This design was run with a modified .lib file in place of the original IHP SG13G2 PDK's. Gate delays, capacitances and power were changed (see the excerpt below), so these are not the results of the original IHP SG13G2. The PDK's .lef, .gds and wire RC files are unchanged.

[src/rtl/delta_pkg.sv]
// Shared spike-link definitions used by the delta encoder and decoder.
package delta_pkg;

    typedef logic [1:0] spike_t;

    localparam spike_t SPIKE_NONE = 2'b00;
    localparam spike_t SPIKE_ON   = 2'b01;
    localparam spike_t SPIKE_OFF  = 2'b10;
    localparam spike_t SPIKE_BAD  = 2'b11;

    // True for the two spike codes that move the accumulator.
    function automatic logic is_move(input spike_t code);
        return (code == SPIKE_ON) || (code == SPIKE_OFF);
    endfunction

endpackage

[src/rtl/delta_sat_acc.sv]
// Combinational saturating accumulator step: value +/- step, clamped to [0, 2^WIDTH-1].
module delta_sat_acc #(
    parameter int WIDTH = 4
) (
    input  logic [WIDTH-1:0] value,
    input  logic [WIDTH-1:0] step,
    input  logic             up,
    output logic [WIDTH-1:0] result
);

    localparam logic [WIDTH-1:0] MAX_VALUE = '1;

    // One extra bit holds the carry (add) or the borrow/sign (subtract).
    logic [WIDTH:0] sum;
    logic [WIDTH:0] diff;

    assign sum  = {1'b0, value} + {1'b0, step};
    assign diff = {1'b0, value} - {1'b0, step};

    // Clamp on carry out when adding, on a negative difference when subtracting.
    always_comb begin
        if (up) begin
            result = sum[WIDTH] ? MAX_VALUE : sum[WIDTH-1:0];
        end else begin
            result = diff[WIDTH] ? '0 : diff[WIDTH-1:0];
        end
    end

endmodule

[src/rtl/delta_decoder.sv]
// Delta-modulation reconstructor: steps a saturating estimate up/down on ON/OFF spikes,
// and optionally leaks it one LSB at a time back toward the last loaded baseline.
module delta_decoder
    import delta_pkg::*;
#(
    parameter int WIDTH  = 4,
    parameter int LEAK_W = 8
) (
    input  logic              clk,
    input  logic              rst_n,
    input  logic              in_valid,
    input  logic [1:0]        spike,
    input  logic [WIDTH-1:0]  step,
    input  logic              load,
    input  logic [WIDTH-1:0]  load_value,
    input  logic [LEAK_W-1:0] leak_period,
    output logic [WIDTH-1:0]  value,
    output logic              value_valid,
    output logic              sat_hi,
    output logic              sat_lo,
    output logic              err
);

    // Leak FSM: count idle cycles, or take one step toward the baseline.
    localparam logic [0:0] LEAK_IDLE_COUNT = 1'b0;
    localparam logic [0:0] LEAK_STEP       = 1'b1;

    localparam logic [WIDTH-1:0]  MAX_VALUE = '1;
    localparam logic [LEAK_W-1:0] IDLE_MAX  = '1;

    logic [WIDTH-1:0]  baseline;
    logic [LEAK_W-1:0] idle_cnt;

    logic              move_spike;
    logic              bad_spike;
    logic [LEAK_W-1:0] expiry_cnt;
    logic [0:0]        leak_state;
    logic [WIDTH-1:0]  acc_result;

    logic [WIDTH-1:0]  next_value;
    logic [WIDTH-1:0]  next_baseline;
    logic [LEAK_W-1:0] next_idle_cnt;
    logic              next_valid;

    assign move_spike = in_valid && is_move(spike);
    assign bad_spike  = in_valid && (spike == SPIKE_BAD);
    assign expiry_cnt = leak_period - LEAK_W'(1);

    delta_sat_acc #(
        .WIDTH (WIDTH)
    ) u_sat_acc (
        .value  (value),
        .step   (step),
        .up     (spike == SPIKE_ON),
        .result (acc_result)
    );

    // Leak state decode: an idle cycle at (or past, if the period was lowered) expiry steps.
    always_comb begin
        leak_state = LEAK_IDLE_COUNT;
        if (!load && !move_spike && (leak_period != '0) && (idle_cnt >= expiry_cnt)) begin
            leak_state = LEAK_STEP;
        end
    end

    // Priority mux: load > ON/OFF spike > leak step > hold.
    always_comb begin
        // NOTE: every output of this block gets a default first so no path infers a latch.
        next_value    = value;
        next_baseline = baseline;
        next_idle_cnt = idle_cnt;
        next_valid    = 1'b0;
        if (load) begin
            next_value    = load_value;
            next_baseline = load_value;
            next_idle_cnt = '0;
            next_valid    = 1'b1;
        end else if (move_spike) begin
            next_value    = acc_result;
            next_idle_cnt = '0;
            next_valid    = 1'b1;
        end else if (leak_period == '0) begin
            next_idle_cnt = '0;
        end else if (leak_state == LEAK_STEP) begin
            next_idle_cnt = '0;
            if (value > baseline) begin
                next_value = value - WIDTH'(1);
                next_valid = 1'b1;
            end else if (value < baseline) begin
                next_value = value + WIDTH'(1);
                next_valid = 1'b1;
            end
        end else if (idle_cnt != IDLE_MAX) begin
            next_idle_cnt = idle_cnt + LEAK_W'(1);
        end
    end

    // State and output registers with synchronous active-low reset.
    always_ff @(posedge clk) begin
        // NOTE: sequential state uses non-blocking assignments so every register samples
        // the pre-edge values, independent of statement order.
        if (!rst_n) begin
            value       <= '0;
            baseline    <= '0;
            idle_cnt    <= '0;
            value_valid <= 1'b0;
            sat_hi      <= 1'b0;
            sat_lo      <= 1'b1;
            err         <= 1'b0;
        end else begin
            value       <= next_value;
            baseline    <= next_baseline;
            idle_cnt    <= next_idle_cnt;
            value_valid <= next_valid;
            sat_hi      <= (next_value == MAX_VALUE);
            sat_lo      <= (next_value == '0);
            if (bad_spike) begin
                err <= 1'b1;
            end
        end
    end

endmodule

[config.mk]
export PLATFORM = ihp-sg13g2
export DESIGN_NAME = delta_decoder
export DESIGN_NICKNAME = d
export VERILOG_FILES = /design/src/rtl/delta_pkg.sv /design/src/rtl/delta_sat_acc.sv /design/src/rtl/delta_decoder.sv
export SDC_FILE = /design/constraint.sdc
export NUM_CORES = 1
export LEC_CHECK = 0
export ABC_AREA = 0
export ABC_CLOCK_PERIOD_IN_PS = 8350
export BUFFER_PORTS_ARGS = -buffer_cell sg13g2_buf_4
export CORE_ASPECT_RATIO = 0.7
export CORE_MARGIN = 25
export CORE_UTILIZATION = 45
export CTS_CLUSTER_DIAMETER = 120
export DETAILED_ROUTE_END_ITERATION = 8
export LIB_FILES = /design/modified/sg13g2_stdcell_typ_1p20V_25C.lib
export PLACE_DENSITY = 0.66
export SYNTH_ARGS = -nofsm -noshare
export SYNTH_HDL_FRONTEND = slang
export SYNTH_HIERARCHICAL = 1
export SYNTH_SLANG_ARGS = --single-unit
[constraint.sdc]
create_clock -name clk -period 8.35 [get_ports clk]
set_input_delay 0.835 -clock clk [delete_from_list [all_inputs] [get_ports clk]]
set_output_delay 0.835 -clock clk [all_outputs]
set_load 0.005 [all_outputs]
[ihp-sg13g2_excerpts/config.mk]
# Excerpt of ihp-sg13g2/config.mk
# The design's config.mk overrides what is set with ?=.
export DONT_USE_CELLS += \
sg13g2_lgcp_1 \
sg13g2_sighold \
sg13g2_slgcp_1 \
sg13g2_dfrbp_2
export MIN_ROUTING_LAYER    ?= Metal2
export MAX_ROUTING_LAYER    ?= Metal5
[ihp-sg13g2_excerpts/tech.lef]
# Excerpt of ihp-sg13g2/lef/sg13g2_tech.lef
LAYER Metal2
  TYPE ROUTING ;
  DIRECTION VERTICAL ;
  PITCH 0.48 ;
  WIDTH 0.20 ;
END Metal2
LAYER Metal3
  TYPE ROUTING ;
  DIRECTION HORIZONTAL ;
  PITCH 0.42 ;
  WIDTH 0.20 ;
END Metal3
LAYER Metal4
  TYPE ROUTING ;
  DIRECTION VERTICAL ;
  PITCH 0.48 ;
  WIDTH 0.20 ;
END Metal4
LAYER Metal5
  TYPE ROUTING ;
  DIRECTION HORIZONTAL ;
  PITCH 0.42 ;
  WIDTH 0.20 ;
END Metal5
# Excerpt of ihp-sg13g2/lef/sg13g2_stdcell.lef
SITE CoreSite
  CLASS CORE ;
  SIZE 0.48 BY 3.78 ;
END CoreSite
[ihp-sg13g2_excerpts/setRC.tcl]
# Excerpt of ihp-sg13g2/setRC.tcl
# kohm/um and pF/um, for estimates until the routed wires are extracted.
set_layer_rc -layer Metal2 -resistance 2.53519E-03 -capacitance 1.69121E-04
set_layer_rc -layer Metal3 -resistance 1.54329E-03 -capacitance 1.82832E-04
set_layer_rc -layer Metal4 -resistance 6.31424E-04 -capacitance 1.66454E-04
set_layer_rc -layer Metal5 -resistance 6.84051E-04 -capacitance 8.57431E-05
set_wire_rc -signal -resistance 2.07259E-03 -capacitance 1.73072E-04
set_wire_rc -clock -resistance 2.48603E-03 -capacitance 1.44812E-04
[ihp-sg13g2_excerpts/modified/cells.lib]
/* Modified .lib (not the original IHP SG13G2 values) */
/* An excerpt, not the whole library; the values are the modified ones that the flow read. It holds,
   for a selection of cell families, the type with the most total area after synthesis (run 1). Some
   cells of the worst setup path after layout (run 1) are included. Delay tables are given for some
   arcs of that path, cut to the rows and columns near its slews and loads. Of an arc's conditions,
   only those that set its delay on the path are kept. Further tables are examples, with their first
   few index points only. Other cells, attributes and tables are omitted. */
/* /design/modified/sg13g2_stdcell_typ_1p20V_25C.lib (modified) */
library (sg13g2_stdcell_typ_1p20V_25C) {
  delay_model : table_lookup;
  capacitive_load_unit (1,pf);
  leakage_power_unit : "1pW";
  time_unit : "1ns";
  voltage_unit : "1V";
  nom_voltage : 1.2;
  power_lut_template (POWER_7x7ds1) {
    variable_1 : input_transition_time;
    variable_2 : total_output_net_capacitance;
  }
  lu_table_template (TIMING_DELAY_7x7ds1) {
    variable_1 : input_net_transition;
    variable_2 : total_output_net_capacitance;
  }
  power_lut_template (passive_POWER_7x1ds1) {
    variable_1 : input_transition_time;
  }
  cell (sg13g2_a21oi_1) {
    area : 9.072;
    cell_leakage_power : 66.3967;
    pin (Y) {
      direction : "output";
      function : "!((A1*A2)+B1)";
      max_capacitance : 0.3;
    }
    pin (A1) {
      direction : "input";
      capacitance : 0.00274267;
    }
    pin (A2) {
      direction : "input";
      capacitance : 0.00277504;
    }
    pin (B1) {
      direction : "input";
      capacitance : 0.00261924;
    }
  }
  cell (sg13g2_a221oi_1) {
    area : 14.5152;
    pin (Y) {
      direction : "output";
      function : "!((A1*A2)+(B1*B2)+C1)";
      max_capacitance : 0.3;
      timing () {
        related_pin : "C1";
        timing_sense : negative_unate;
        timing_type : combinational;
        when : "(!A1 * !A2 * B1 * !B2)";
        cell_fall (TIMING_DELAY_7x7ds1) {
          index_1 ("0.0186, 0.0966");
          index_2 ("0.001, 0.0234, 0.039");
          values ( \
            "0.0387558, 0.118055, 0.171442", \
            "0.0773791, 0.189793, 0.247456" \
          );
        }
      }
    }
    pin (A1) {
      direction : "input";
      capacitance : 0.00269956;
    }
    pin (A2) {
      direction : "input";
      capacitance : 0.00273225;
    }
    pin (B1) {
      direction : "input";
      capacitance : 0.00266132;
    }
    pin (B2) {
      direction : "input";
      capacitance : 0.00274874;
    }
    pin (C1) {
      direction : "input";
      capacitance : 0.00259887;
    }
  }
  cell (sg13g2_and2_1) {
    area : 9.072;
    cell_leakage_power : 90.8226;
    pin (X) {
      direction : "output";
      function : "(A*B)";
      max_capacitance : 0.3;
    }
    pin (A) {
      direction : "input";
      capacitance : 0.0021866;
    }
    pin (B) {
      direction : "input";
      capacitance : 0.00218106;
    }
  }
  cell (sg13g2_and4_1) {
    area : 14.5152;
    pin (X) {
      direction : "output";
      function : "(A*B*C*D)";
      max_capacitance : 0.3;
      timing () {
        related_pin : "C";
        timing_sense : positive_unate;
        timing_type : combinational;
        cell_rise (TIMING_DELAY_7x7ds1) {
          index_1 ("0.3294, 0.6408");
          index_2 ("0.001, 0.0234, 0.039");
          values ( \
            "0.38857, 0.543994, 0.625263", \
            "0.478249, 0.643411, 0.725935" \
          );
        }
      }
    }
    pin (A) {
      direction : "input";
      capacitance : 0.002038;
    }
    pin (B) {
      direction : "input";
      capacitance : 0.00214638;
    }
    pin (C) {
      direction : "input";
      capacitance : 0.00214242;
    }
    pin (D) {
      direction : "input";
      capacitance : 0.00214927;
    }
  }
  cell (sg13g2_buf_4) {
    area : 14.5152;
    pin (X) {
      direction : "output";
      function : "A";
      max_capacitance : 1.2;
      timing () {
        related_pin : "A";
        timing_sense : positive_unate;
        timing_type : combinational;
        cell_fall (TIMING_DELAY_7x7ds1) {
          index_1 ("0.0186, 0.0966");
          index_2 ("0.001, 0.0936, 0.156");
          values ( \
            "0.109278, 0.221631, 0.283603", \
            "0.174729, 0.288846, 0.351094" \
          );
        }
      }
    }
    pin (A) {
      direction : "input";
      capacitance : 0.0029247;
    }
  }
  cell (sg13g2_buf_8) {
    area : 23.5872;
    cell_leakage_power : 325.564;
    pin (X) {
      direction : "output";
      function : "A";
      max_capacitance : 2.4;
    }
    pin (A) {
      direction : "input";
      capacitance : 0.00676697;
    }
  }
  cell (sg13g2_dfrbpq_1) {
    area : 48.9888;
    cell_leakage_power : 285.889;
    pin (Q) {
      direction : "output";
      function : "IQ";
      max_capacitance : 0.3;
      timing () {
        related_pin : "CLK";
        timing_sense : non_unate;
        timing_type : rising_edge;
        cell_rise (TIMING_DELAY_7x7ds1) {
          index_1 ("0.0186, 0.0966, 0.174");
          index_2 ("0.001, 0.0234, 0.039");
          values ( \
            "0.226652, 0.321256, 0.384064", \
            "0.28113, 0.376568, 0.439544", \
            "0.31835, 0.413612, 0.476573" \
          );
        }
      }
    }
    pin (CLK) {
      direction : "input";
      capacitance : 0.00268659;
      internal_power () {
        rise_power (passive_POWER_7x1ds1) {
          index_1 ("0.0186, 0.0966, 0.174");
          values ( \
            "0.00629668, 0.00607648, 0.00609153" \
          );
        }
      }
    }
    pin (D) {
      direction : "input";
      capacitance : 0.00137703;
    }
    pin (RESET_B) {
      direction : "input";
      capacitance : 0.00493406;
    }
    ff (IQ,IQN) {
      clear : "RESET_B'";
      clocked_on : "CLK";
      next_state : "D";
    }
  }
  cell (sg13g2_inv_1) {
    area : 5.4432;
    cell_leakage_power : 44.1022;
    pin (Y) {
      direction : "output";
      function : "!(A)";
      max_capacitance : 0.3;
      timing () {
        related_pin : "A";
        timing_sense : negative_unate;
        timing_type : combinational;
        cell_rise (TIMING_DELAY_7x7ds1) {
          index_1 ("0.0186, 0.0966, 0.174");
          index_2 ("0.001, 0.0234");
          values ( \
            "0.0257059, 0.106121", \
            "0.0497917, 0.159224", \
            "0.0618241, 0.201288" \
          );
        }
      }
    }
    pin (A) {
      direction : "input";
      capacitance : 0.00217926;
    }
  }
  cell (sg13g2_mux2_1) {
    area : 18.144;
    cell_leakage_power : 246.339;
    pin (X) {
      direction : "output";
      function : "(!S*A0)+(S*A1)";
      max_capacitance : 0.3;
      timing () {
        related_pin : "A0";
        timing_sense : positive_unate;
        timing_type : combinational;
        cell_rise (TIMING_DELAY_7x7ds1) {
          index_1 ("0.0186, 0.0966, 0.174");
          index_2 ("0.001, 0.0234");
          values ( \
            "0.0956479, 0.181146", \
            "0.138643, 0.224544", \
            "0.167901, 0.254883" \
          );
        }
      }
    }
    pin (A0) {
      direction : "input";
      capacitance : 0.00228005;
    }
    pin (A1) {
      direction : "input";
      capacitance : 0.00236538;
    }
    pin (S) {
      direction : "input";
      capacitance : 0.00414125;
    }
  }
  cell (sg13g2_nand2_1) {
    area : 7.2576;
    cell_leakage_power : 45.4975;
    pin (Y) {
      direction : "output";
      function : "!(A*B)";
      max_capacitance : 0.3;
      timing () {
        related_pin : "B";
        timing_sense : negative_unate;
        timing_type : combinational;
        cell_fall (TIMING_DELAY_7x7ds1) {
          index_1 ("0.174, 0.3294");
          index_2 ("0.001, 0.0234, 0.039");
          values ( \
            "0.0761903, 0.20225, 0.271922", \
            "0.0951031, 0.255014, 0.333405" \
          );
        }
      }
    }
    pin (A) {
      direction : "input";
      capacitance : 0.00268391;
    }
    pin (B) {
      direction : "input";
      capacitance : 0.00276965;
    }
  }
  cell (sg13g2_nor2b_1) {
    area : 9.072;
    cell_leakage_power : 72.9445;
    pin (Y) {
      direction : "output";
      function : "!(A+!B_N)";
      max_capacitance : 0.3;
      internal_power () {
        related_pin : "B_N";
        rise_power (POWER_7x7ds1) {
          index_1 ("0.0186, 0.0966, 0.174");
          index_2 ("0.001, 0.0234, 0.039");
          values ( \
            "0.00449682, 0.0046692, 0.00465689", \
            "0.00439413, 0.00461478, 0.00471133", \
            "0.00435976, 0.00456243, 0.00456946" \
          );
        }
      }
    }
    pin (A) {
      direction : "input";
      capacitance : 0.00251419;
    }
    pin (B_N) {
      direction : "input";
      capacitance : 0.0019487;
    }
  }
  cell (sg13g2_nor4_2) {
    area : 21.7728;
    pin (Y) {
      direction : "output";
      function : "!(A+B+C+D)";
      max_capacitance : 0.6;
      timing () {
        related_pin : "A";
        timing_sense : negative_unate;
        timing_type : combinational;
        cell_rise (TIMING_DELAY_7x7ds1) {
          index_1 ("0.0966, 0.174");
          index_2 ("0.001, 0.0468");
          values ( \
            "0.211823, 0.638786", \
            "0.237637, 0.669064" \
          );
        }
      }
    }
    pin (A) {
      direction : "input";
      capacitance : 0.00495264;
    }
    pin (B) {
      direction : "input";
      capacitance : 0.00491676;
    }
    pin (C) {
      direction : "input";
      capacitance : 0.00487797;
    }
    pin (D) {
      direction : "input";
      capacitance : 0.00475921;
    }
  }
  cell (sg13g2_o21ai_1) {
    area : 9.072;
    cell_leakage_power : 64.5864;
    pin (Y) {
      direction : "output";
      function : "!((A1+A2)*B1)";
      max_capacitance : 0.3;
      timing () {
        related_pin : "A2";
        timing_sense : negative_unate;
        timing_type : combinational;
        cell_rise (TIMING_DELAY_7x7ds1) {
          index_1 ("0.0186, 0.0966, 0.174");
          index_2 ("0.001, 0.0234");
          values ( \
            "0.104101, 0.385128", \
            "0.156457, 0.448546", \
            "0.193205, 0.510495" \
          );
        }
      }
      internal_power () {
        related_pin : "B1";
        rise_power (POWER_7x7ds1) {
          index_1 ("0.0186, 0.0966, 0.174");
          index_2 ("0.001, 0.0234, 0.039");
          values ( \
            "0.00169162, 0.0022046, 0.00219698", \
            "0.00153842, 0.00196884, 0.00200777", \
            "0.00168653, 0.00182435, 0.00196055" \
          );
        }
      }
    }
    pin (A1) {
      direction : "input";
      capacitance : 0.00384357;
    }
    pin (A2) {
      direction : "input";
      capacitance : 0.00380828;
    }
    pin (B1) {
      direction : "input";
      capacitance : 0.00365898;
    }
  }
  cell (sg13g2_or2_1) {
    area : 9.072;
    cell_leakage_power : 52.8517;
    pin (X) {
      direction : "output";
      function : "(A+B)";
      max_capacitance : 0.3;
      timing () {
        related_pin : "B";
        timing_sense : positive_unate;
        timing_type : combinational;
        cell_fall (TIMING_DELAY_7x7ds1) {
          index_1 ("0.174, 0.3294");
          index_2 ("0.001, 0.0234, 0.039");
          values ( \
            "0.209561, 0.309628, 0.363885", \
            "0.258831, 0.363396, 0.417982" \
          );
        }
      }
    }
    pin (A) {
      direction : "input";
      capacitance : 0.00264156;
    }
    pin (B) {
      direction : "input";
      capacitance : 0.00245792;
    }
  }
  cell (sg13g2_tiehi) {
    area : 7.2576;
    cell_leakage_power : 33.6783;
    pin (L_HI) {
      direction : "output";
      function : "1";
    }
  }
  cell (sg13g2_xnor2_1) {
    area : 14.5152;
    cell_leakage_power : 171.395;
    pin (Y) {
      direction : "output";
      function : "!(A^B)";
      max_capacitance : 0.3;
      timing () {
        related_pin : "A";
        timing_sense : non_unate;
        timing_type : combinational;
        cell_rise (TIMING_DELAY_7x7ds1) {
          index_1 ("0.0186, 0.0966, 0.174");
          index_2 ("0.001, 0.0234");
          values ( \
            "0.0679951, 0.233019", \
            "0.102422, 0.273229", \
            "0.123809, 0.307959" \
          );
        }
      }
    }
    pin (A) {
      direction : "input";
      capacitance : 0.00466609;
    }
    pin (B) {
      direction : "input";
      capacitance : 0.0042233;
    }
  }
}
The following results are with the modified .lib, not the original.
# [Word-level counts from Yosys, hierarchy flattened]
# Cells that the tools add are included.
[totals] in_bits=22 register_bits=20 word_cells=50
[op_classes] n_eq_ne=5 n_reduce_logical=12 muxes=16 order_cmp=3 n_bitwise=1 add_sub_neg=6
[ops] cell="4-bit 2-to-1 mux" count=9
[ops] cell="8-bit by 1-bit adder with 8-bit output, second input constant" count=1
[ops] cell="8-bit greater-or-equal comparator" count=1
[ops] cell="8-bit zero test" count=1
[ops] cell="8-bit inequality test, second input constant" count=1
[ops] cell="8-bit nonzero test" count=1
[ops] cell="8-bit by 1-bit subtractor with 8-bit output, second input constant" count=1
[ops] cell="1-bit 2-to-1 mux" count=7
[ops] cell="4-bit by 4-bit adder with 5-bit output" count=1
[ops] cell="1-bit logical AND" count=5
[ops] cell="5-bit OR reduction" count=1
[ops] cell="4-bit by 4-bit subtractor with 5-bit output" count=1
[ops] cell="4-bit by 1-bit adder with 4-bit output, second input constant" count=1
[ops] cell="2-bit == test, second input constant" count=2
[ops] cell="4-bit == test, second input constant" count=1
[ops] cell="4-bit greater-than comparator" count=1
[ops] cell="4-bit zero test" count=1
[ops] cell="4-bit less-than comparator" count=1
[ops] cell="4-bit by 1-bit subtractor with 4-bit output, second input constant" count=1
[ops] cell="2-bit by 1-bit == test with 1-bit output, second input constant" count=1
[ops] cell="1-bit zero test" count=2
[ops] cell="1-bit logical OR" count=1
[ops] cell="1-bit NOT" count=1

# [Longest topological paths before layout]
# Gate-level depths: netlist (run 1).
[depth] word_depth=13 depth_mapped=12 depth_no_buf=11

# [Cells and area by module]
# The synthesis (run 1) kept the hierarchy.
[modules_own_cells] mod="delta_decoder" area_each_um2=2859.3 cells_each=205 seq_area_each_um2=979.8 instances=1
[modules_own_cells] mod="delta_sat_acc" area_each_um2=644.0 cells_each=62 seq_area_each_um2=0.0 instances=1

# [Worst setup path before layout (run 1)]
# OpenSTA, ideal clock, no wires.
[synth_timing] kind="input to register" start="in leak_period[1]" end="reg sat_hi" t_arrival_ns=3.035 n_path_buf=2 path_stages=11 setup_time_ns=0.227 path_slack_ns=5.088 path_cell_list="buf_8 > or4_1 > buf_2 > o21ai_1 > a221oi_1 > or2_1 > o21ai_1 > o21ai_1 > o21ai_1 > nand2_1 > nor4_2"
[synth_via] elab_chain_len=9 word_cells_on_any_way=12 cone_classes="1 x add/sub; 1 x order compare; 1 x eq/ne; 5 x mux; 4 x reduce/logical"
[synth_rtl] element="from (decl)" line_no="delta_decoder.sv:16" rtl="input logic [LEAK_W-1:0] leak_period,"
[synth_rtl] element="8-bit by 1-bit subtractor with 8-bit output or 8-bit nonzero test (tied branches)" line_no="delta_decoder.sv:47, delta_decoder.sv:61"
[synth_rtl] element="8-bit greater-or-equal comparator or 1-bit logical AND (tied branches)" line_no="delta_decoder.sv:61" rtl="if (!load && !move_spike && (leak_period != '0) && (idle_cnt >= expiry_cnt)) begin"
[synth_rtl] element="1-bit logical AND" line_no="delta_decoder.sv:61"
[synth_rtl] element="1-bit 2-to-1 mux" line_no="delta_decoder.sv:61"
[synth_rtl] element="4-bit 2-to-1 mux" line_no="delta_decoder.sv:84" rtl="end else if (leak_state == LEAK_STEP) begin"
[synth_rtl] element="4-bit 2-to-1 mux *" line_no="delta_decoder.sv:82" rtl="end else if (leak_period == '0) begin"
[synth_rtl] element="4-bit 2-to-1 mux *" line_no="delta_decoder.sv:78" rtl="end else if (move_spike) begin"
[synth_rtl] element="4-bit 2-to-1 mux *" line_no="delta_decoder.sv:73" rtl="if (load) begin"
[synth_rtl] element="4-bit == test *" line_no="delta_decoder.sv:115" rtl="sat_hi <= (next_value == MAX_VALUE);"
[synth_rtl] element="to (signal assigned)" line_no="delta_decoder.sv:115"
[synth_rtl] element="to (decl)" line_no="delta_decoder.sv:19" rtl="output logic sat_hi,"
# Mark *: on every way between the ends. The rest lies on a longest branch, timed or not.
# A chain may end at the register's enable or synchronous reset.

# [Worst setup path after layout (run 1)]
[layout_timing] start="in leak_period[0]" end="reg sat_hi"
# Same word-level chain as after synthesis.

# [Cells and area after synthesis (run 1), for the excerpt's cell types]
[synth_cell_usage] cell_type="dfrbpq_1" count=20 area_um2=979.8
[synth_cell_usage] cell_type="nor2b_1" count=24 area_um2=217.7
[synth_cell_usage] cell_type="o21ai_1" count=21 area_um2=190.5
[synth_cell_usage] cell_type="a21oi_1" count=20 area_um2=181.4
[synth_cell_usage] cell_type="a221oi_1" count=10 area_um2=145.2
[synth_cell_usage] cell_type="nand2_1" count=18 area_um2=130.6
[synth_cell_usage] cell_type="xnor2_1" count=9 area_um2=130.6
[synth_cell_usage] cell_type="mux2_1" count=7 area_um2=127.0
[synth_cell_usage] cell_type="and2_1" count=12 area_um2=108.9
[synth_cell_usage] cell_type="inv_1" count=14 area_um2=76.2
[synth_cell_usage] cell_type="buf_8" count=3 area_um2=70.8
[synth_cell_usage] cell_type="and4_1" count=4 area_um2=58.1
[synth_cell_usage] cell_type="or2_1" count=5 area_um2=45.4
[synth_cell_usage] cell_type="nor4_2" count=2 area_um2=43.5
[synth_cell_usage] cell_type="buf_4" count=1 area_um2=14.5
[synth_cell_usage] cell_type="tiehi" count=1 area_um2=7.3
[synth_cell_usage] cell_type="types not in the excerpt (18)" count=96 area_um2=975.9
[synth_cell_usage] cell_type="total" count=267 area_um2=3503.3

# [Cell delays on the worst setup path of the routed design (run 1)]
# With extracted wires. A load is pins plus wire; the timer also models wire resistance, so a delay can differ from the table's value at that load.
[layout_path_start] kind="input to register" port_arrival_ns=0.8350
[layout_path_arcs] cell_type="buf_4" arc="A->X" edges="fall->fall" input_wire_delay_ns=0.0001 in_slew_ns=0.0002 fanout=7 load_pF=0.0250 arc_delay_ns=0.1227
[layout_path_arcs] cell_type="nor4_2" arc="B->Y" edges="fall->rise" input_wire_delay_ns=0.0002 in_slew_ns=0.0563 fanout=7 load_pF=0.0340 arc_delay_ns=0.4915
[layout_path_arcs] cell_type="and4_1" arc="C->X" edges="rise->rise" input_wire_delay_ns=0.0009 in_slew_ns=0.5151 fanout=1 load_pF=0.0034 arc_delay_ns=0.4591
[layout_path_arcs] cell_type="a221oi_1" arc="C1->Y" edges="rise->fall" input_wire_delay_ns=0.0000 in_slew_ns=0.0859 fanout=4 load_pF=0.0162 arc_delay_ns=0.1451
[layout_path_arcs] cell_type="or2_1" arc="B->X" edges="fall->fall" input_wire_delay_ns=0.0002 in_slew_ns=0.2324 fanout=5 load_pF=0.0210 arc_delay_ns=0.3185
[layout_path_arcs] cell_type="o21ai_1" arc="A1->Y" edges="fall->rise" input_wire_delay_ns=0.0004 in_slew_ns=0.1273 fanout=1 load_pF=0.0049 arc_delay_ns=0.2334
[layout_path_arcs] cell_type="o21ai_1" arc="A2->Y" edges="rise->fall" input_wire_delay_ns=0.0000 in_slew_ns=0.1704 fanout=1 load_pF=0.0056 arc_delay_ns=0.1769
[layout_path_arcs] cell_type="o21ai_1" arc="A2->Y" edges="fall->rise" input_wire_delay_ns=0.0000 in_slew_ns=0.1278 fanout=2 load_pF=0.0087 arc_delay_ns=0.2754
[layout_path_arcs] cell_type="nand2_1" arc="B->Y" edges="rise->fall" input_wire_delay_ns=0.0001 in_slew_ns=0.2385 fanout=2 load_pF=0.0156 arc_delay_ns=0.1755
[layout_path_arcs] cell_type="nor4_2" arc="A->Y" edges="fall->rise" input_wire_delay_ns=0.0002 in_slew_ns=0.1317 fanout=1 load_pF=0.0063 arc_delay_ns=0.2735
[layout_path_end] t_arrival_ns=3.5086 required_time_ns=8.4455 path_slack_ns=4.9369

The following results are with the modified .lib, not the original.
==> results.json, run 1 <==
{
  "status": "finished clean",
  "cts_tree": "done",
  "fin_crit_ns": 3.41,
  "rows": 19,
  "mostFrequentLayoutCells": "buf_4 (34), nor2b_1 (24), o21ai_1 (21)",
  "slowest_delay_ns": 0.49,
  "sw_frac_of_total_pct": 28.6,
  "synth-seq-cells": 20,
  "post-route-period-util_pct": 40.9,
  "combPwrFrac_pct": 28.1,
  "start_kind": "primary input",
  "crit_path_top_delay_cell": "nor4_2",
  "fillers": 451,
  "antenna_found_initial": 0,
  "relSlewSlack_pct": 79.5,
  "clk_path_buf_depth": 2,
  "final.setup.tns_ns": 0,
  "min_from": "err",
  "clock_power_share_pct": 26.2,
  "power_leakage_nw": 135,
  "whs_endpoint": "err",
  "cts_setup_buffers": 0,
  "ys_types": 34,
  "core_um2": 7520,
  "root_buffer": "buf_4",
  "slew_viol_final": 0,
  "drv_fanout": 0,
  "r2r_start": "value[2]",
  "num_vias": 1908,
  "grtUsageTotal_pct": 5.08,
  "crit_top_cell": "o21ai_1",
  "wl_per_cell_um": 22.5,
  "grt_pass1_wl_mm": 11.4,
  "cp_cell_sequence": "buf_4, nor4_2, and4_1, a221oi_1, or2_1, o21ai_1, o21ai_1, o21ai_1, nand2_1, nor4_2",
  "num_tap_cells": 0,
  "gp_congestion": 0.479,
  "drc": 0,
  "syn_inst": 267,
  "port-buffer-count": 29,
  "final_common_cell": "buf_4",
  "insertion_delay_ns": 0.35,
  "die-area_um2": 19300,
  "setup_violations": 0,
  "clkSinkCount": 20,
  "irDropWorstVdd_mv": 0.490,
  "p_sw_mw": 0.0484,
  "drv_cap": 0,
  "layout_setup_ws_ns": 4.94,
  "antenna_cells": 0,
  "wl_mm": 7.10,
  "cts_resized": 0,
  "hp-class": "reg -> reg",
  "initial_core_util_pct": 46.6,
  "p_int_mw": 0.121,
  "path_max_fanout": 7,
  "fmax_ghz": 0.293,
  "ant_nets": 0,
  "worstRegToRegCells": 12,
  "min_path_cells": 2,
  "worst_ep_required_time_ns": 8.45,
  "chipHeight_um": 124,
  "reg2reg_to": "sat_lo",
  "finalPower_mw": 0.169,
  "rsz0062_at_grt": "no",
  "syn_avg_cell_area_um2": 13.1,
  "tightestPinTransition_ns": 0.515,
  "nNetsFinal": 340,
  "die_x_um": 155,
  "yosysWarnings": 4,
  "hold_buffers": 0,
  "grt_pass1_vias": 1989,
  "drive_above_1_share_pct": 12.3,
  "pwr-share-seq_pct": 45.7,
  "clk_pin_slew_worst_paths_ns": 0.07,
  "p_per_area_nw_per_um2": 41.8,
  "avgViaCountPerCell": 6.04,
  "path_class": "in -> reg",
  "overflow": 0,
  "firstDrtPassIters": 4,
  "reg2reg_setup_slack_ns": 5.05,
  "grt_max_degree": 9,
  "cts.htree.levels": 2,
  "finalClockSkew_ns": 0.0143,
  "dp_slack_ns": 4.66,
  "syn_area_um2": 3500,
  "seq_area_frac_synth_pct": 28.0,
  "initialDrtViolationCount": 90,
  "pin_count": 30,
  "cts_made_buffers": 5,
  "worstPathArrival_ns": 3.51,
  "syn_to_final_growth_pct": 15.4,
  "ys.flop_type": "dfrbpq_1",
  "hold_viol": 0,
  "dp_hpwl_mm": 5.82,
  "end_kind": "flop"
}
==> power groups by stage <==
stage | clock network, mW | logic, mW | registers [mW]
after floorplan | 0 | 0.0310 | 0.0788
after global placement | 0 | 0.0472 | 0.0790
after detailed placement | 0 | 0.0468 | 0.0790
after CTS | 0.0459 | 0.0472 | 0.0773
after global routing | 0.0496 | 0.0526 | 0.0776
final | 0.0443 | 0.0475 | 0.0774
==> critical path, delay by kind of cell <==
family | cells | cell delay [ns]
compound gates | 4 | 0.84
simple gates | 5 | 1.72
buf+inv | 1 | 0.12
==> through the flow <==
stage                     cell area, um^2  utilization, %  hold WS [ns]  cells
after floorplan                      3640               -         0.470    286
after global placement               3970            52.8         0.513    311
after detailed placement             3970            52.8         0.524    311
after global routing                 4040            53.8         0.595    316
after CTS                            4040            53.8         0.556    316
final                                4040            53.8         0.543    316
==> registers in the layout (all words and copies together), names as in the netlist <==
name         flops
baseline         4
idle_cnt         8
err              1
sat_hi           1
sat_lo           1
value_valid      1
value            4
==> synthesized netlist by cell type, types with 2 or more instances <==
master / number / area share, %
o21ai_1: 21 / 5.4
and4_1: 4 / 1.7
nand3b_1: 4 / 1.5
a22oi_1: 7 / 2.2
nor2b_1: 24 / 6.2
inv_1: 14 / 2.2
xor2_1: 7 / 2.9
a221oi_1: 10 / 4.1
nand4_1: 6 / 1.9
nor2_1: 17 / 3.5
nand2b_1: 10 / 2.6
nor3_1: 3 / 0.78
buf_1: 9 / 1.9
nor4_2: 2 / 1.2
or4_1: 3 / 1.2
dfrbpq_1: 20 / 28
or2_1: 5 / 1.3
buf_2: 3 / 0.78
buf_8: 3 / 2.0
and2_1: 12 / 3.1
a21o_1: 7 / 2.5
nand2_1: 18 / 3.7
nand3_1: 10 / 2.6
and3_1: 3 / 1.1
mux2_1: 7 / 3.6
a21oi_1: 20 / 5.2
xnor2_1: 9 / 3.7
nor4_1: 3 / 0.93
==> how the worst max path moves through the flow <==
stage	from	to	cells past startpoint
global placement	leak_period[0]	sat_hi	10
detailed placement	leak_period[0]	sat_hi	10
global route	leak_period[0]	sat_hi	10
CTS	leak_period[0]	sat_hi	10
finish	leak_period[0]	sat_hi	10
floorplan	leak_period[1]	sat_hi	11
==> area by class of cell <==
class	count	area, um^2	share of cell area (%)
clock buffers	5	72.6	1.79
inverters	14	76.2	1.88
multi-input cells	216	2260	55.9
flip-flops and latches	20	980	24.2
tie cells	20	145	3.59
repair buffers	41	508	12.6
==> cells by family after synthesis <==
family / Yosys count / synth area share [%]
mux: 7 / 3.63
compound gates: 67 / 20.3
simple gates: 126 / 34.0
flops: 20 / 28.0
buf+inv: 30 / 7.25
other cells: 1 / 0.207
xor+xnor: 16 / 6.63
==> per-layer routing <==
layer / GRT usage [%] / wire (um) / up-vias / part of all wire (%)
Metal5: 0 / 0 / - / 0
Metal4: 0 / 87 / 0 / 1.2
Metal3: 9.54 / 3640 / 22 / 51
Metal2: 10.9 / 3370 / 855 / 47
Metal1: - / - / 1031 / -
Power figures use the tool's default switching activity.
==> inputs of run 2 (changes only) <==
- ABC_AREA: 0 -> 1
- ABC_CLOCK_PERIOD_IN_PS: 8350 -> 3150
- clock period: 8.35 -> 3.15 ns (I/O delays scaled with it)
The following results are with the modified .lib, not the original.
==> results.json, run 2 <==
{
  "synthSimpleGateAreaFrac_pct": 48.7,
  "dp_hpwl_mm": 5.10,
  "slew_viol_final": 0,
  "setup.worst_path.end": "sat_lo",
  "ys_types": 23,
  "ys_top_cells_by_count": "nand2_1 (89), inv_1 (60), nand3_1 (41)",
  "synth_area_leaders": "dfrbpq_1 (30%), nand2_1 (20%), nand3_1 (11%), inv_1 (10%), nand2_2 (5.7%)",
  "drv_cap": 0,
  "worst_ep_required_time_ns": 3.33,
  "final_cells": 352,
  "fillers": 426,
  "seq_area_frac_synth_pct": 30.3,
  "reg2reg_to": "sat_lo",
  "final_common_cell": "nand2_1",
  "drc": 0,
  "avgViaCountPerCell": 5.00,
  "die_x_um": 151,
  "rows": 18,
  "relSlewSlack_pct": 87.6,
  "multiInputGateArea_um2": 1800,
  "core_um2": 6860,
  "drive_above_1_share_pct": 18.8,
  "synth_xor_area_share_pct": 2.24,
  "grt_pass1_wl_mm": 9.66,
  "r2r_start": "value[2]",
  "dp_slack_ns": 0.949,
  "setup_violations": 0,
  "ant_nets": 0,
  "synth_compound_area_share_pct": 4.71,
  "hp-class": "in -> reg",
  "drv_fanout": 0,
  "antenna_cells": 0,
  "irDropWorstVdd_mv": 2.60,
  "pin_count": 30,
  "layout_setup_ws_ns": 0.988,
  "end_kind": "flop",
  "syn_avg_cell_area_um2": 10.9,
  "grt_max_degree": 9,
  "cts_resized": 0,
  "reg2reg_setup_slack_ns": 0.99,
  "tightestPinTransition_ns": 0.311,
  "wl_mm": 5.85,
  "fmax_ghz": 0.463,
  "nNetsFinal": 376,
  "num_tap_cells": 0,
  "wl_per_cell_um": 16.6,
  "hold_viol": 0,
  "crit_start": "value[2]",
  "chipHeight_um": 121,
  "seq_area_um2": 980,
  "grtUsageTotal_pct": 4.50,
  "hold_buffers": 0,
  "grt_pass1_vias": 1815,
  "finalClockSkew_ns": 0.00784,
  "path_max_fanout": 6,
  "start_kind": "flop",
  "worstRegToRegCells": 18,
  "muxShareOfSynthArea_pct": 0,
  "root_buffer": "buf_4",
  "max_flop_register": "idle_cnt",
  "clkSinkCount": 20,
  "firstDrtPassIters": 4,
  "syn_area_um2": 3240,
  "antenna_found_initial": 0,
  "synth_comb_area_leader": "simple AND/OR/NAND/NOR gates",
  "syn_inst": 298,
  "fin_util_pct": 56.2,
  "power_leakage_nw": 115,
  "ys.flop_type": "dfrbpq_1",
  "yosysWarnings": 4,
  "cts_setup_buffers": 0,
  "port-buffer-count": 29,
  "insertion_delay_ns": 0.35,
  "initial_core_util_pct": 47.2,
  "rsz0062_at_grt": "no",
  "syn_to_final_growth_pct": 19.0,
  "overflow": 0,
  "path_class": "reg -> reg",
  "top_regs": "idle_cnt: 8 flops, baseline: 4 flops, value: 4 flops",
  "num_vias": 1760,
  "synth-seq-cells": 20,
  "synth_top_area_share_pct": 30.3,
  "die-area_um2": 18300,
  "cts_tree": "done",
  "gp_congestion": 0.488,
  "cts_made_buffers": 5,
  "p_per_area_nw_per_um2": 112,
  "mostFrequentLayoutCells": "nand2_1 (89), inv_1 (60), nand3_1 (41)",
  "initialDrtViolationCount": 59,
  "status": "finished clean",
  "yosysMostFrequentCell": "nand2_1",
  "clk_pin_slew_worst_paths_ns": 0.07,
  "synth_top_cell_by_area": "dfrbpq_1",
  "cts.htree.levels": 2,
  "final.setup.tns_ns": 0,
  "fin_crit_ns": 2.16,
  "post-route-period-util_pct": 68.6,
  "placed_cells": 347,
  "clk_path_buf_depth": 2,
  "worstPathArrival_ns": 2.35,
  "largest_register_ffs": 8
}
[run 2: critical path, cell delays in order (launching register included)]
cell      delay (ns)
dfrbpq_1        0.32
buf_1           0.30
xnor2_1         0.18
nand2_1         0.08
inv_1           0.06
nand2b_1        0.07
nand3_1         0.09
nand3_1         0.11
inv_1           0.08
nand2_1         0.05
nand2b_1        0.07
nand3_1         0.12
nand2_1         0.06
nand3_1         0.07
nand2_1         0.06
nand2_2         0.07
nor2_2          0.09
nand3_1         0.08
nand2_1         0.04
[run 2: metal layers]
metal   GRT usage (%)  routed length [um]  up-vias
Metal5              0                   0        -
Metal4              0                  74        0
Metal3           8.57                3050       12
Metal2           9.50                2730      737
Metal1              -                   -     1011
[run 2: per-stage QoR]
step           instance area [um^2]  hold slack (ns)  total power, mW
2_1_floorplan                  3380            0.423            0.281
3_3_place_gp                   3780            0.505            0.320
4_1_cts                        3850            0.206            0.437
5_1_grt                        3850            0.199            0.462
6_report                       3850            0.218            0.433
3_5_place_dp                   3780            0.500            0.320
[run 2: how the worst min path moves through the flow]
stage,endpoint,slack (ns),start,depth (start not counted)
after floorplan,value[1],0.42,rst_n,2
after global placement,idle_cnt[3],0.51,idle_cnt[2],4
after detailed placement,idle_cnt[0],0.50,idle_cnt[0],3
after CTS,baseline[2],0.21,rst_n,3
after global routing,sat_lo,0.20,rst_n,2
final,baseline[2],0.22,rst_n,3
[run 2: power by group]
group	switching, mW	internal (mW)
combinational	0.0637	0.0482
sequential	0.00505	0.200
clock	0.0548	0.0609
total	0.124	0.309
[run 2: final cells by class]
cell class	instances	area share, %
tie	20	3.77
inverter	70	10.5
clock buffer	5	1.88
multi-input combinational	204	46.8
timing repair buffer	33	11.7
sequential	20	25.4
[run 2: logic make-up (layout without fill, tap and decap cells)]
family | after synthesis | count (layout)
XOR/XNOR | 5 | 5
flip-flops | 20 | 20
AO/OA/AOI/OAI | 16 | 16
AND/OR/NAND/NOR | 183 | 183
other | 1 | 20
buffers and inverters | 73 | 108
